<file path="config.mk">
export PLATFORM = ihp-sg13g2
export DESIGN_NAME = gecko_xor
export DESIGN_NICKNAME = d
export VERILOG_FILES = /design/src/rtl/gecko_xor_pkg.sv /design/src/rtl/gecko_ksbuf.sv /design/src/rtl/gecko_xor.sv
export SDC_FILE = /design/constraint.sdc
export NUM_CORES = 1
export LEC_CHECK = 0
export ABC_CLOCK_PERIOD_IN_PS = 3400
export BUFFER_PORTS_ARGS = -buffer_cell sg13g2_buf_1
export CORE_MARGIN = 20
export CORE_UTILIZATION = 60
export CTS_CLUSTER_SIZE = 7
export DETAILED_ROUTE_END_ITERATION = 8
export HOLD_SLACK_MARGIN = 0.06
export PLACE_DENSITY = 0.85
export SYNTH_ARGS = -nofsm -noshare
export SYNTH_HDL_FRONTEND = slang
export SYNTH_SLANG_ARGS = --single-unit
</file>
<file path="constraint.sdc">
create_clock -name clk -period 3.4 [get_ports clk]
set_input_delay 0.68 -clock clk [delete_from_list [all_inputs] [get_ports clk]]
set_output_delay 0.68 -clock clk [all_outputs]
set_load 0.01 [all_outputs]
</file>
<file path="src/rtl/gecko_xor_pkg.sv">
// gecko_xor_pkg
// Shared definitions for the gecko keystream decryptor: default buffer depth
// and counter width, plus the keystream fetch FSM state encoding.
package gecko_xor_pkg;

  localparam int KS_DEPTH_DEF  = 4;
  localparam int CNT_WIDTH_DEF = 16;

  typedef enum logic {
    F_IDLE = 1'b0,
    F_GAP  = 1'b1
  } fetch_state_t;

endpackage

</file>
<file path="src/rtl/gecko_ksbuf.sv">
// gecko_ksbuf
// Circular byte buffer holding prefetched keystream bytes.
// Ports:
//   clk, rst      system clock, synchronous active-high reset
//   clken         clock enable; pointers and storage hold while low
//   push/push_data  write one byte (ignored when full)
//   pop           drop the head byte (ignored when empty)
//   head          oldest buffered byte
//   full/empty    occupancy flags, from the registered pointers
module gecko_ksbuf #(
  parameter int DEPTH = 4
) (
  input  logic       clk,
  input  logic       rst,
  input  logic       clken,
  input  logic       push,
  input  logic [7:0] push_data,
  input  logic       pop,
  output logic [7:0] head,
  output logic       full,
  output logic       empty
);

  localparam int AW = $clog2(DEPTH);
  localparam logic [AW:0] PTR_ONE = {{AW{1'b0}}, 1'b1};

  // Pointers carry one extra wrap bit so full and empty are distinguishable.
  logic [AW:0] r_wr_ptr;
  logic [AW:0] r_rd_ptr;
  logic [7:0]  r_mem [DEPTH];
  logic        w_do_push;
  logic        w_do_pop;

  assign full  = (r_wr_ptr[AW] != r_rd_ptr[AW]) &&
                 (r_wr_ptr[AW-1:0] == r_rd_ptr[AW-1:0]);
  assign empty = (r_wr_ptr == r_rd_ptr);

  // Full is judged before any same-cycle pop, so a push into a full buffer
  // is dropped even if a slot frees up in that cycle.
  assign w_do_push = clken & push & ~full;
  assign w_do_pop  = clken & pop & ~empty;

  always_ff @(posedge clk) begin
    if (rst) begin
      r_wr_ptr <= '0;
      r_rd_ptr <= '0;
    end else begin
      if (w_do_push) r_wr_ptr <= r_wr_ptr + PTR_ONE;
      if (w_do_pop)  r_rd_ptr <= r_rd_ptr + PTR_ONE;
    end
  end

  always_ff @(posedge clk) begin
    if (w_do_push) r_mem[r_wr_ptr[AW-1:0]] <= push_data;
  end

  assign head = r_mem[r_rd_ptr[AW-1:0]];

endmodule

</file>
<file path="src/rtl/gecko_xor.sv">
// gecko_xor
// Stream decryptor behind the gecko keystream generator. Prefetches keystream
// bytes into gecko_ksbuf and XORs each accepted ciphertext byte with the
// oldest buffered keystream byte, presenting plaintext on a registered
// valid/ready output.
// Ports:
//   clk, rst, clken          clock, sync active-high reset, shared clock enable
//   ks_ready, ks_byte        gecko byte available / gecko data
//   ks_next                  one-cycle request for the next gecko byte
//   din, din_valid, din_ready     ciphertext input handshake
//   dout, dout_valid, dout_ready  plaintext output handshake
//   byte_count               plaintext bytes delivered, wraps
//
// Fetch FSM
//   state  | meaning
//   F_IDLE | take ks_byte when gecko is ready and the buffer has room
//   F_GAP  | one idle cycle so gecko can drop ks_ready after ks_next
module gecko_xor
  import gecko_xor_pkg::*;
#(
  parameter int KS_DEPTH  = KS_DEPTH_DEF,
  parameter int CNT_WIDTH = CNT_WIDTH_DEF
) (
  input  logic                 clk,
  input  logic                 rst,
  input  logic                 clken,
  input  logic                 ks_ready,
  input  logic [7:0]           ks_byte,
  output logic                 ks_next,
  input  logic [7:0]           din,
  input  logic                 din_valid,
  output logic                 din_ready,
  output logic [7:0]           dout,
  output logic                 dout_valid,
  input  logic                 dout_ready,
  output logic [CNT_WIDTH-1:0] byte_count
);

  localparam logic [CNT_WIDTH-1:0] CNT_ONE = {{(CNT_WIDTH-1){1'b0}}, 1'b1};

  fetch_state_t         r_state;
  logic [7:0]           r_dout;
  logic                 r_dout_valid;
  logic [CNT_WIDTH-1:0] r_byte_count;

  logic       w_full;
  logic       w_empty;
  logic [7:0] w_head;
  logic       w_push;
  logic       w_accept;
  logic       w_xfer;

  // ks_next must coincide with the push: gecko treats ready+next in the same
  // cycle as consumption of the byte it is presenting.
  assign w_push  = clken & ~rst & (r_state == F_IDLE) & ks_ready & ~w_full;
  assign ks_next = w_push;

  assign din_ready = clken & ~w_empty & (~r_dout_valid | dout_ready);
  assign w_accept  = din_valid & din_ready;
  assign w_xfer    = clken & r_dout_valid & dout_ready;

  gecko_ksbuf #(
    .DEPTH(KS_DEPTH)
  ) u_ksbuf (
    .clk      (clk),
    .rst      (rst),
    .clken    (clken),
    .push     (w_push),
    .push_data(ks_byte),
    .pop      (w_accept),
    .head     (w_head),
    .full     (w_full),
    .empty    (w_empty)
  );

  always_ff @(posedge clk) begin
    if (rst) begin
      r_state <= F_IDLE;
    end else if (clken) begin
      case (r_state)
        F_IDLE: if (w_push) r_state <= F_GAP;
        F_GAP:  r_state <= F_IDLE;
      endcase
    end
  end

  always_ff @(posedge clk) begin
    if (rst) begin
      r_dout       <= 8'h00;
      r_dout_valid <= 1'b0;
      r_byte_count <= '0;
    end else if (clken) begin
      if (w_accept) begin
        r_dout       <= din ^ w_head;
        r_dout_valid <= 1'b1;
      end else if (w_xfer) begin
        r_dout_valid <= 1'b0;
      end
      if (w_xfer) r_byte_count <= r_byte_count + CNT_ONE;
    end
  end

  assign dout       = r_dout;
  assign dout_valid = r_dout_valid;
  assign byte_count = r_byte_count;

endmodule

</file>
==> out/results.tsv, run 1 <==
stage	metric	value	unit
grt	antenna violations before repair	0	
sta	hold slack	0.318	ns
critical_path	critical path class	in2out	
power	Clk pwr share	27.8	%
sta	pins over their fanout limit	1	
synth	Synthesis Warnings	1	
routing	ANT nets after route	0	
sta	fin crit period	2.11	ns
routing	drt drc	0	
clock_tree	cts bufs inserted	17	
power	Pint	1.75	mW
synth	Synth Area per Inst	21.5	um^2
finish	final std cells w/o fill	408	
sta	Final TNS setup	0	ns
floorplan	num tapcells	0	
outcome	status	finished, violations left	
synth	Yosys top cell by area	dfrbpq_1	
power	Switching Share	17.3	%
power	Sequential Power Share	61.8	%
routing	WL final	9.31	mm
placed_design	Final GP Congestion	0.497	
synth	Synth top cells by count	66 x dfrbpq_1, 37 x mux2_1, 29 x nor3_1, 21 x nor2_1, 13 x xor2_1	
synth	Area contributors post-synth	dfrbpq_1 56%, mux2_1 12%, mux4_1 5.3%	
min_path	worst hold path type	reg2reg	
synth	Netlist cell types	29	
routing	Vias/cell	5.44	
placed_design	placed cells	377	
clock_tree	setup bufs post-CTS	0	
clock_tree	post-cts resize count	0	
routing	Metal2 WL	5.15	mm
routing	Metal4 WL post-DR	128	um
critical_path	Crit. Startpoint	clken	
critical_path	kind of start point of the critical path	primary input	
critical_path	Worst Path Arrival	1.43	ns
critical_path	kind of end point of the critical path	primary output	
routing	vias	2221	
grt	largest net degree at the start of global routing	17	
synth	Post-Syn Area	5810	um^2
grt	grt total ovfl	0	
job	max_cap viols	0	
critical_path	reg2reg path depth	4	
critical_path	crit path to	ks_next	
floorplan	initial core utilization	62.7	%
clock_tree	Clock Latency Late Sink	0.33	ns
critical_path	R2R Setup Slk	1.97	ns
power	PD cells	301	nW/um^2
sta	period utilization	62.0	%
finish	layout net count	418	
finish	Layout area overhead	21.2	%
power	Worst VDD drop	1.95	mV
power	Combinational Power Share	10.4	%
floorplan	Rows	25	
sta	final hold vios	0	
critical_path	R2R Path Start	u_ksbuf.r_wr_ptr[0]	
outcome	violated checks	max-fanout violations	
placed_design	dpl hpwl	7.14	mm
clock_tree	CTS tree	done	
critical_path	FF-to-FF End	u_ksbuf.r_mem[2][1]	
synth	flops & latches, synth	66	
placed_design	I/O Buffers	48	
synth	register area share after synthesis	55.7	%
finish	number of antenna diodes	0	
clock_tree	H-tree level count	4	
routing	drt pass-1 iters	4	
grt	vias in the first global route	2328	
clock_tree	Clock Sinks	66	
synth	share of the synthesized area in the top cell type	55.7	%
synth	top-count cell post-synth	dfrbpq_1	
floorplan	chip height	138	um
clock_tree	clk buf depth	2	
power	static leakage	177	nW
synth	ys flop type	dfrbpq_1	
clock_tree	Post-CTS Hold Buffers	0	
sta	Rel. slew slack	78.2	%
sta	# setup viols final	0	
routing	drt initial violations	139	
routing	max layer used	Metal4	
floorplan	I/O pins	49	
critical_path	CP Max Fanout	7	
synth	Syn Inst Count	270	
floorplan	full die area	19100	um^2
floorplan	die width	138	um
grt	GRT Util Overall	6.92	%
grt	first-pass GRT wire length	14.7	mm
finish	fraction of layout cells with a size suffix above 1	5.15	%
sta	RSZ-0062 raised after global routing	false	
sta	Final Skew	0.00341	ns
routing	Metal3 WL	4.04	mm
clock_tree	Worst-path clk slew	0.03	ns
clock_tree	clock tree root driver cell	buf_4	
sta	Peak Freq	474	MHz
sta	Slew Limit Fails	0	
floorplan	Core ar.	9250	um^2
power	NetSw	367	uW
routing	routed len/inst	22.8	um
critical_path	Worst Path Required	2.72	ns
sta	worst-margin pin slew	0.547	ns
## final cells by class
cell class / count / area [um^2]
clock inverters: 14 / 76.2
clock buffers: 17 / 392
inverters: 9 / 54.4
flip-flops and latches: 66 / 3230
repair buffers: 57 / 414
multi-input cells: 179 / 2390
fillers: 395 / 2220
tie cells: 66 / 479
## sequential cells by signal, summed over array words and instances (netlist names), named ones only
name / flops
dout: 8
dout_valid: 1
r_state: 1
u_ksbuf.r_wr_ptr: 3
byte_count: 16
u_ksbuf.r_rd_ptr: 3
u_ksbuf.r_mem: 32
## layout by cell type (no fill, tap or decap)
master	netlist	layout
a21o_1	1	1
or4_1	2	2
mux4_1	8	8
nor3_1	29	29
and4_1	6	6
nor2_1	21	21
inv_4	1	1
inv_1	8	22
buf_4	1	1
a221oi_1	1	1
o21ai_1	7	7
nor4_1	1	1
a21oi_1	7	7
and3_1	2	2
nand2b_1	2	2
nand2_1	9	9
xor2_1	13	13
nand3_1	5	5
xnor2_1	10	10
buf_1	11	57
nand3b_1	1	1
or3_1	4	4
buf_8	0	16
dfrbpq_1	66	66
tiehi	1	66
nand4_1	5	5
nor2b_1	5	5
mux2_1	37	37
nor4_2	3	3
## routing by layer
metal	vias up	global-route usage, %
Metal5	-	0
Metal4	0	0
Metal3	27	10.4
Metal2	970	18.3
Metal1	1224	-
## how the worst min path moves through the flow
stage / from / depth (start not counted) / endpoint
floorplan: u_ksbuf.r_mem[1][0] / 1 / u_ksbuf.r_mem[1][0]
global placement: u_ksbuf.r_mem[0][5] / 1 / u_ksbuf.r_mem[0][5]
detailed placement: u_ksbuf.r_mem[1][2] / 1 / u_ksbuf.r_mem[1][2]
CTS: u_ksbuf.r_mem[1][2] / 1 / u_ksbuf.r_mem[1][2]
global route: u_ksbuf.r_mem[0][3] / 1 / u_ksbuf.r_mem[0][3]
finish: u_ksbuf.r_mem[0][1] / 1 / u_ksbuf.r_mem[0][1]
## power groups by stage
stage	logic [mW]	clock network (mW)	registers, mW
global placement	0.211	0	1.31
finish	0.220	0.588	1.31
floorplan	0.181	0	1.29
global route	0.242	0.630	1.32
detailed placement	0.218	0	1.32
CTS	0.221	0.596	1.31
## logic make-up after synthesis
family / Yosys count / synth area share, %
AO/OA/AOI/OAI: 16 / 2.66
XOR/XNOR: 23 / 5.75
buffers and inverters: 24 / 3.03
flip-flops: 66 / 55.7
multiplexers: 45 / 16.8
other: 1 / 0.125
AND/OR/NAND/NOR: 95 / 15.9
## per-stage QoR
stage / worst slack, ns / util, % / power [mW] / cell area [um^2]
global route: 1.25 / 76.1 / 2.19 / 7040
floorplan: 1.61 / - / 1.47 / 6280
finish: 1.29 / 76.1 / 2.12 / 7040
global placement: 1.30 / 71.0 / 1.53 / 6570
detailed placement: 1.28 / 71.0 / 1.54 / 6570
CTS: 1.29 / 76.1 / 2.13 / 7040
## critical path: stages
cell and delay, ns:
buf_1 0.14, inv_4 0.05, or4_1 0.31, nor2_1 0.12, buf_1 0.12
Note: power is estimated with default switching activity, not from simulation.
==> inputs of run 2 (changes only) <==
--- a/config.mk
+++ b/config.mk
@@ -5,14 +5,14 @@
 export SDC_FILE = /design/constraint.sdc
 export NUM_CORES = 1
 export LEC_CHECK = 0
-export ABC_CLOCK_PERIOD_IN_PS = 3400
+export ABC_CLOCK_PERIOD_IN_PS = 1900
 export BUFFER_PORTS_ARGS = -buffer_cell sg13g2_buf_1
 export CORE_MARGIN = 20
-export CORE_UTILIZATION = 60
+export CORE_UTILIZATION = 51
 export CTS_CLUSTER_SIZE = 7
 export DETAILED_ROUTE_END_ITERATION = 8
 export HOLD_SLACK_MARGIN = 0.06
-export PLACE_DENSITY = 0.85
+export PLACE_DENSITY = 0.77
 export SYNTH_ARGS = -nofsm -noshare
 export SYNTH_HDL_FRONTEND = slang
 export SYNTH_SLANG_ARGS = --single-unit
==> constraint.sdc (replaced) <==
create_clock -name clk -period 1.9 [get_ports clk]
set_input_delay 0.38 -clock clk [delete_from_list [all_inputs] [get_ports clk]]
set_output_delay 0.38 -clock clk [all_outputs]
set_load 0.01 [all_outputs]
==> run 2 against run 1 <==
Effect of this change: the flow still finishes with violations (max-fanout violations); critical endpoint unchanged; core utilization decreased by 11 points; sequential share of layout area is 0.17 points lower; worst setup slack worse by 0.95 ns; non-clock buffer count rose by 3; register-to-register slack worse by 1.5 ns; global-route usage fell by 0.68 points; sequential cell count unchanged; design area up 0.36%.
==> out/results.tsv, run 2 (synthesized netlist as in run 1, its figures left out) <==
stage	metric	value	unit
routing	Metal4 WL post-DR	207	um
clock_tree	cts bufs inserted	17	
sta	Final TNS setup	0	ns
power	Switching Share	17.5	%
sta	Peak Freq	639	MHz
floorplan	I/O pins	49	
finish	most frequent cells in the layout	66 x dfrbpq_1, 66 x tiehi, 58 x buf_1, 37 x mux2_1, 29 x nor3_1	
placed_design	pre-CTS setup slack	0.244	ns
critical_path	kind of end point of the critical path	primary output	
floorplan	Rows	27	
clock_tree	post-cts resize count	0	
critical_path	Buf/Inv on CP	1	
job	max_cap viols	0	
finish	fraction of layout cells with a size suffix above 1	5.60	%
finish	layout net count	421	
floorplan	Core ar.	10800	um^2
floorplan	chip height	147	um
critical_path	R2R Path Start	u_ksbuf.r_wr_ptr[0]	
placed_design	I/O Buffers	48	
sta	final hold vios	0	
sta	Rel. slew slack	78.6	%
sta	# setup viols final	0	
power	NetSw	662	uW
sta	period utilization	82.3	%
power	Clk pwr share	28.0	%
power	Worst VDD drop	3.79	mV
clock_tree	Clock Latency Late Sink	0.33	ns
outcome	status	finished, violations left	
grt	first-pass GRT wire length	14.9	mm
routing	ANT nets after route	0	
clock_tree	clock tree root driver cell	buf_4	
sta	RSZ-0062 raised after global routing	false	
grt	GRT Util Overall	6.25	%
min_path	Min-Delay Endpoint	u_ksbuf.r_mem[2][1]	
routing	drt pass-1 iters	4	
finish	Largest register FFs	32	
critical_path	CP top delay family	simple AND/OR/NAND/NOR gates	
grt	vias in the first global route	2350	
grt	grt total ovfl	0	
min_path	HP Start	ks_byte[1]	
routing	routed len/inst	22.6	um
critical_path	R2R Setup Slk	0.51	ns
sta	pins over their fanout limit	1	
critical_path	slowest CP cell	and3_1	
power	Pint	3.13	mW
routing	Metal2 WL	4.97	mm
clock_tree	Post-CTS Hold Buffers	0	
clock_tree	H-tree level count	4	
routing	vias	2237	
routing	WL final	9.27	mm
min_path	worst hold path type	in2reg	
min_path	Hold Path Stages	2	
critical_path	critical path class	reg2out	
sta	Final Worst Setup Slack	0.336	ns
clock_tree	setup bufs post-CTS	0	
sta	fin crit period	1.56	ns
power	static leakage	270	nW
grt	largest net degree at the start of global routing	17	
power	Combinational Power Share	10.4	%
critical_path	reg2reg path depth	5	
placed_design	Final GP Congestion	0.502	
sta	Slew Limit Fails	0	
clock_tree	CTS tree	done	
power	PD cells	537	nW/um^2
critical_path	kind of start point of the critical path	flip-flop	
routing	drt drc	0	
clock_tree	clk buf depth	2	
placed_design	dpl hpwl	7.13	mm
floorplan	num tapcells	0	
critical_path	Worst Path Required	1.52	ns
routing	drt initial violations	65	
finish	number of antenna diodes	0	
clock_tree	Worst-path clk slew	0.03	ns
finish	number of fill cells	528	
finish	Layout area overhead	21.7	%
floorplan	die width	147	um
critical_path	Crit. Startpoint	u_ksbuf.r_wr_ptr[0]	
critical_path	FF-to-FF End	u_ksbuf.r_mem[3][3]	
grt	antenna violations before repair	0	
outcome	violated checks	max-fanout violations	
critical_path	CP cell instances	xnor2_1, and3_1, nor2_1, buf_1	
power	Sequential Power Share	61.6	%
critical_path	CP Max Fanout	7	
clock_tree	Clock Sinks	66	
sta	worst-margin pin slew	0.536	ns
floorplan	initial core utilization	53.6	%
floorplan	full die area	21500	um^2
routing	Metal3 WL	4.10	mm
routing	Vias/cell	5.44	
critical_path	Worst Path Arrival	1.18	ns
sta	Final Skew	0.00500	ns
critical_path	CP peak stage delay	0.26	ns
[run 2: cell types whose count changed in the layout (fill, tap and decap cells not counted), sizes merged]
cell / before / now
buf: 74 / 77
[run 2: worst max-delay path by stage]
stage	depth (start not counted)	slack (ns)	to
2_1_floorplan	5	0.51	u_ksbuf.r_mem[1][0]
3_3_place_gp	6	0.29	u_ksbuf.r_mem[3][3]
3_5_place_dp	6	0.24	u_ksbuf.r_mem[3][7]
4_1_cts	4	0.32	ks_next
5_1_grt	4	0.24	ks_next
6_report	4	0.34	ks_next
[run 2: power groups by stage]
stage	logic [mW]	clock network, mW	registers [mW]
2_1_floorplan	0.324	0	2.32
3_3_place_gp	0.383	0	2.35
3_5_place_dp	0.394	0	2.36
4_1_cts	0.398	1.09	2.34
5_1_grt	0.436	1.14	2.36
6_report	0.396	1.06	2.33
[run 2: area by class of cell]
cell class                      count  area, um^2  share of cell area (%)
Timing Repair Buffer               60         439                    6.22
Clock buffer                       17         392                    5.55
Sequential cell                    66        3230                    45.8
Tie cell                           66         479                    6.78
Inverter                            9        54.4                   0.771
Clock inverter                     14        76.2                    1.08
Multi-Input combinational cell    179        2390                    33.8
[run 2: metrics by stage]
step	util, %	hold slack [ns]	power, mW	std cells	cell area (um^2)
floorplan	-	0.299	2.64	335	6280
global placement	60.9	0.308	2.73	380	6600
detailed placement	60.9	0.309	2.75	380	6600
CTS	65.2	0.265	3.82	411	7060
global route	65.2	0.261	3.94	411	7060
finish	65.2	0.277	3.79	411	7060
[run 2: layer usage]
metal	vias up	global-route usage, %	share of wire, %
Metal5	-	0	0
Metal4	0	0.301	2.2
Metal3	35	9.82	44
Metal2	976	15.6	54
Metal1	1226	-	-
==> inputs of run 3 (changes only) <==
--- a/config.mk
+++ b/config.mk
@@ -5,7 +5,7 @@
 export SDC_FILE = /design/constraint.sdc
 export NUM_CORES = 1
 export LEC_CHECK = 0
-export ABC_CLOCK_PERIOD_IN_PS = 1900
+export ABC_CLOCK_PERIOD_IN_PS = 1400
 export BUFFER_PORTS_ARGS = -buffer_cell sg13g2_buf_1
 export CORE_MARGIN = 20
 export CORE_UTILIZATION = 51
==> constraint.sdc (replaced) <==
create_clock -name clk -period 1.4 [get_ports clk]
set_input_delay 0.28 -clock clk [delete_from_list [all_inputs] [get_ports clk]]
set_output_delay 0.28 -clock clk [all_outputs]
set_load 0.01 [all_outputs]
==> run 3 against run 2 <==
Effect of this change: the flow still finishes with violations (max-fanout violations); combinational power rose by 43%; final cell count up 1.9%; global-route usage is 0.056 points higher; sequential cell count did not move; power rose by 36%; critical path type unchanged; largest power group unchanged.
==> out/results.tsv, run 3 (synthesized netlist as in run 1, its figures left out) <==
stage	metric	value	unit
clock_tree	clk buf depth	2	
floorplan	Rows	27	
sta	period utilization	93.9	%
routing	drt pass-1 iters	4	
routing	vias	2267	
clock_tree	cts bufs inserted	17	
grt	antenna violations before repair	0	
routing	Vias/cell	5.41	
sta	fin crit period	1.31	ns
floorplan	chip height	147	um
critical_path	kind of end point of the critical path	primary output	
placed_design	placed cells	386	
critical_path	reg2reg path depth	6	
sta	Final Skew	0.00386	ns
outcome	violated checks	max-fanout violations	
sta	Slew Limit Fails	0	
sta	# setup viols final	0	
critical_path	CP Max Fanout	7	
grt	largest net degree at the start of global routing	17	
floorplan	die width	147	um
critical_path	Worst Path Arrival	1.03	ns
finish	layout net count	429	
clock_tree	Clock Sinks	66	
sta	RSZ-0062 raised after global routing	false	
clock_tree	Clock Latency Late Sink	0.33	ns
power	PD cells	721	nW/um^2
sta	pins over their fanout limit	1	
placed_design	dpl hpwl	7.31	mm
power	Worst VDD drop	7.82	mV
sta	Rel. slew slack	89.0	%
sta	final hold vios	0	
critical_path	R2R Setup Slk	0.14	ns
grt	GRT Util Overall	6.30	%
clock_tree	CTS tree	done	
floorplan	num tapcells	0	
placed_design	Final GP Congestion	0.501	
finish	number of antenna diodes	0	
placed_design	I/O Buffers	48	
floorplan	Core ar.	10800	um^2
power	static leakage	267	nW
floorplan	initial core utilization	53.6	%
routing	ANT nets after route	0	
floorplan	I/O pins	49	
routing	drt initial violations	101	
finish	most frequent cells in the layout	66 x tiehi, 64 x dfrbpq_1, 63 x buf_1, 37 x mux2_1, 29 x nor3_1	
clock_tree	Worst-path clk slew	0.03	ns
min_path	worst hold path type	in2reg	
critical_path	Buf/Inv on CP	1	
critical_path	Worst Path Required	1.12	ns
grt	vias in the first global route	2373	
routing	drt drc	0	
finish	fraction of layout cells with a size suffix above 1	7.16	%
grt	first-pass GRT wire length	15.0	mm
critical_path	CP top delay family	simple AND/OR/NAND/NOR gates	
critical_path	CP peak stage delay	0.27	ns
critical_path	slowest CP cell	or4_1	
finish	commonest non-fill, non-tap cell in the layout	tiehi	
sta	Final TNS setup	0	ns
critical_path	kind of start point of the critical path	flip-flop	
clock_tree	clock tree root driver cell	buf_4	
outcome	status	finished, violations left	
floorplan	full die area	21500	um^2
critical_path	CP cell instances	or4_1, nor2_1, buf_1	
finish	Largest register FFs	32	
job	max_cap viols	0	
clock_tree	H-tree level count	4	
sta	Final Worst Setup Slack	0.0858	ns
sta	worst-margin pin slew	0.275	ns
routing	WL final	9.62	mm
sta	Peak Freq	761	MHz
min_path	Hold Path Stages	2	
placed_design	pre-CTS setup slack	0.0562	ns
routing	routed len/inst	23.0	um
critical_path	critical path class	reg2out	
grt	grt total ovfl	0	
finish	Layout area overhead	23.7	%
critical_path	Worst path depth	3	
finish	final std cells w/o fill	419	
[run 3: final cells by class]
class	instances	area (um^2)
timing repair buffer	68	552
clock inverter	14	76.2
fill	522	3650
inverter	9	54.4
sequential	66	3240
tie	66	479
clock buffer	17	392
multi-input combinational	179	2390
[run 3: power breakdown]
part	total (mW)	internal [mW]	switching, mW
sequential	3.16	3.03	0.130
combinational	0.566	0.336	0.230
clock	1.44	0.890	0.553
[run 3: worst paths after layout]
| path | start | end |
|---|---|---|
| setup / recovery | r_state | ks_next |
| hold / removal | ks_byte[2] | u_ksbuf.r_mem[3][2] |
| setup reg to reg | u_ksbuf.r_rd_ptr[2] | u_ksbuf.r_mem[3][4] |
| hold reg to reg | u_ksbuf.r_mem[0][1] | u_ksbuf.r_mem[0][1] |
[run 3: routing by layer]
layer	up-vias	track usage, %	wire length, um	part of all wire, %
Metal5	-	0	0	0
Metal4	0	0	107	1.1
Metal3	22	9.52	4020	42
Metal2	1010	16.6	5490	57
Metal1	1235	-	-	-
[run 3: timing repair]
action                                  4_1_cts  5_1_grt
gates resized for setup                       2        2
cloned                                        0        0
endpoints found under the setup margin        2        2
pin swaps                                     1        4
hold buffers                                  0        0
setup buffers                                 1        1
[run 3: per-stage QoR]
stage	hold slack, ns	utilization, %	total power, mW	cell area (um^2)
2_1_floorplan	0.299	-	3.58	6280
3_3_place_gp	0.308	61.8	3.71	6690
3_5_place_dp	0.309	61.8	3.75	6690
4_1_cts	0.164	66.2	5.20	7170
5_1_grt	0.149	66.3	5.36	7180
6_report	0.178	66.3	5.17	7180
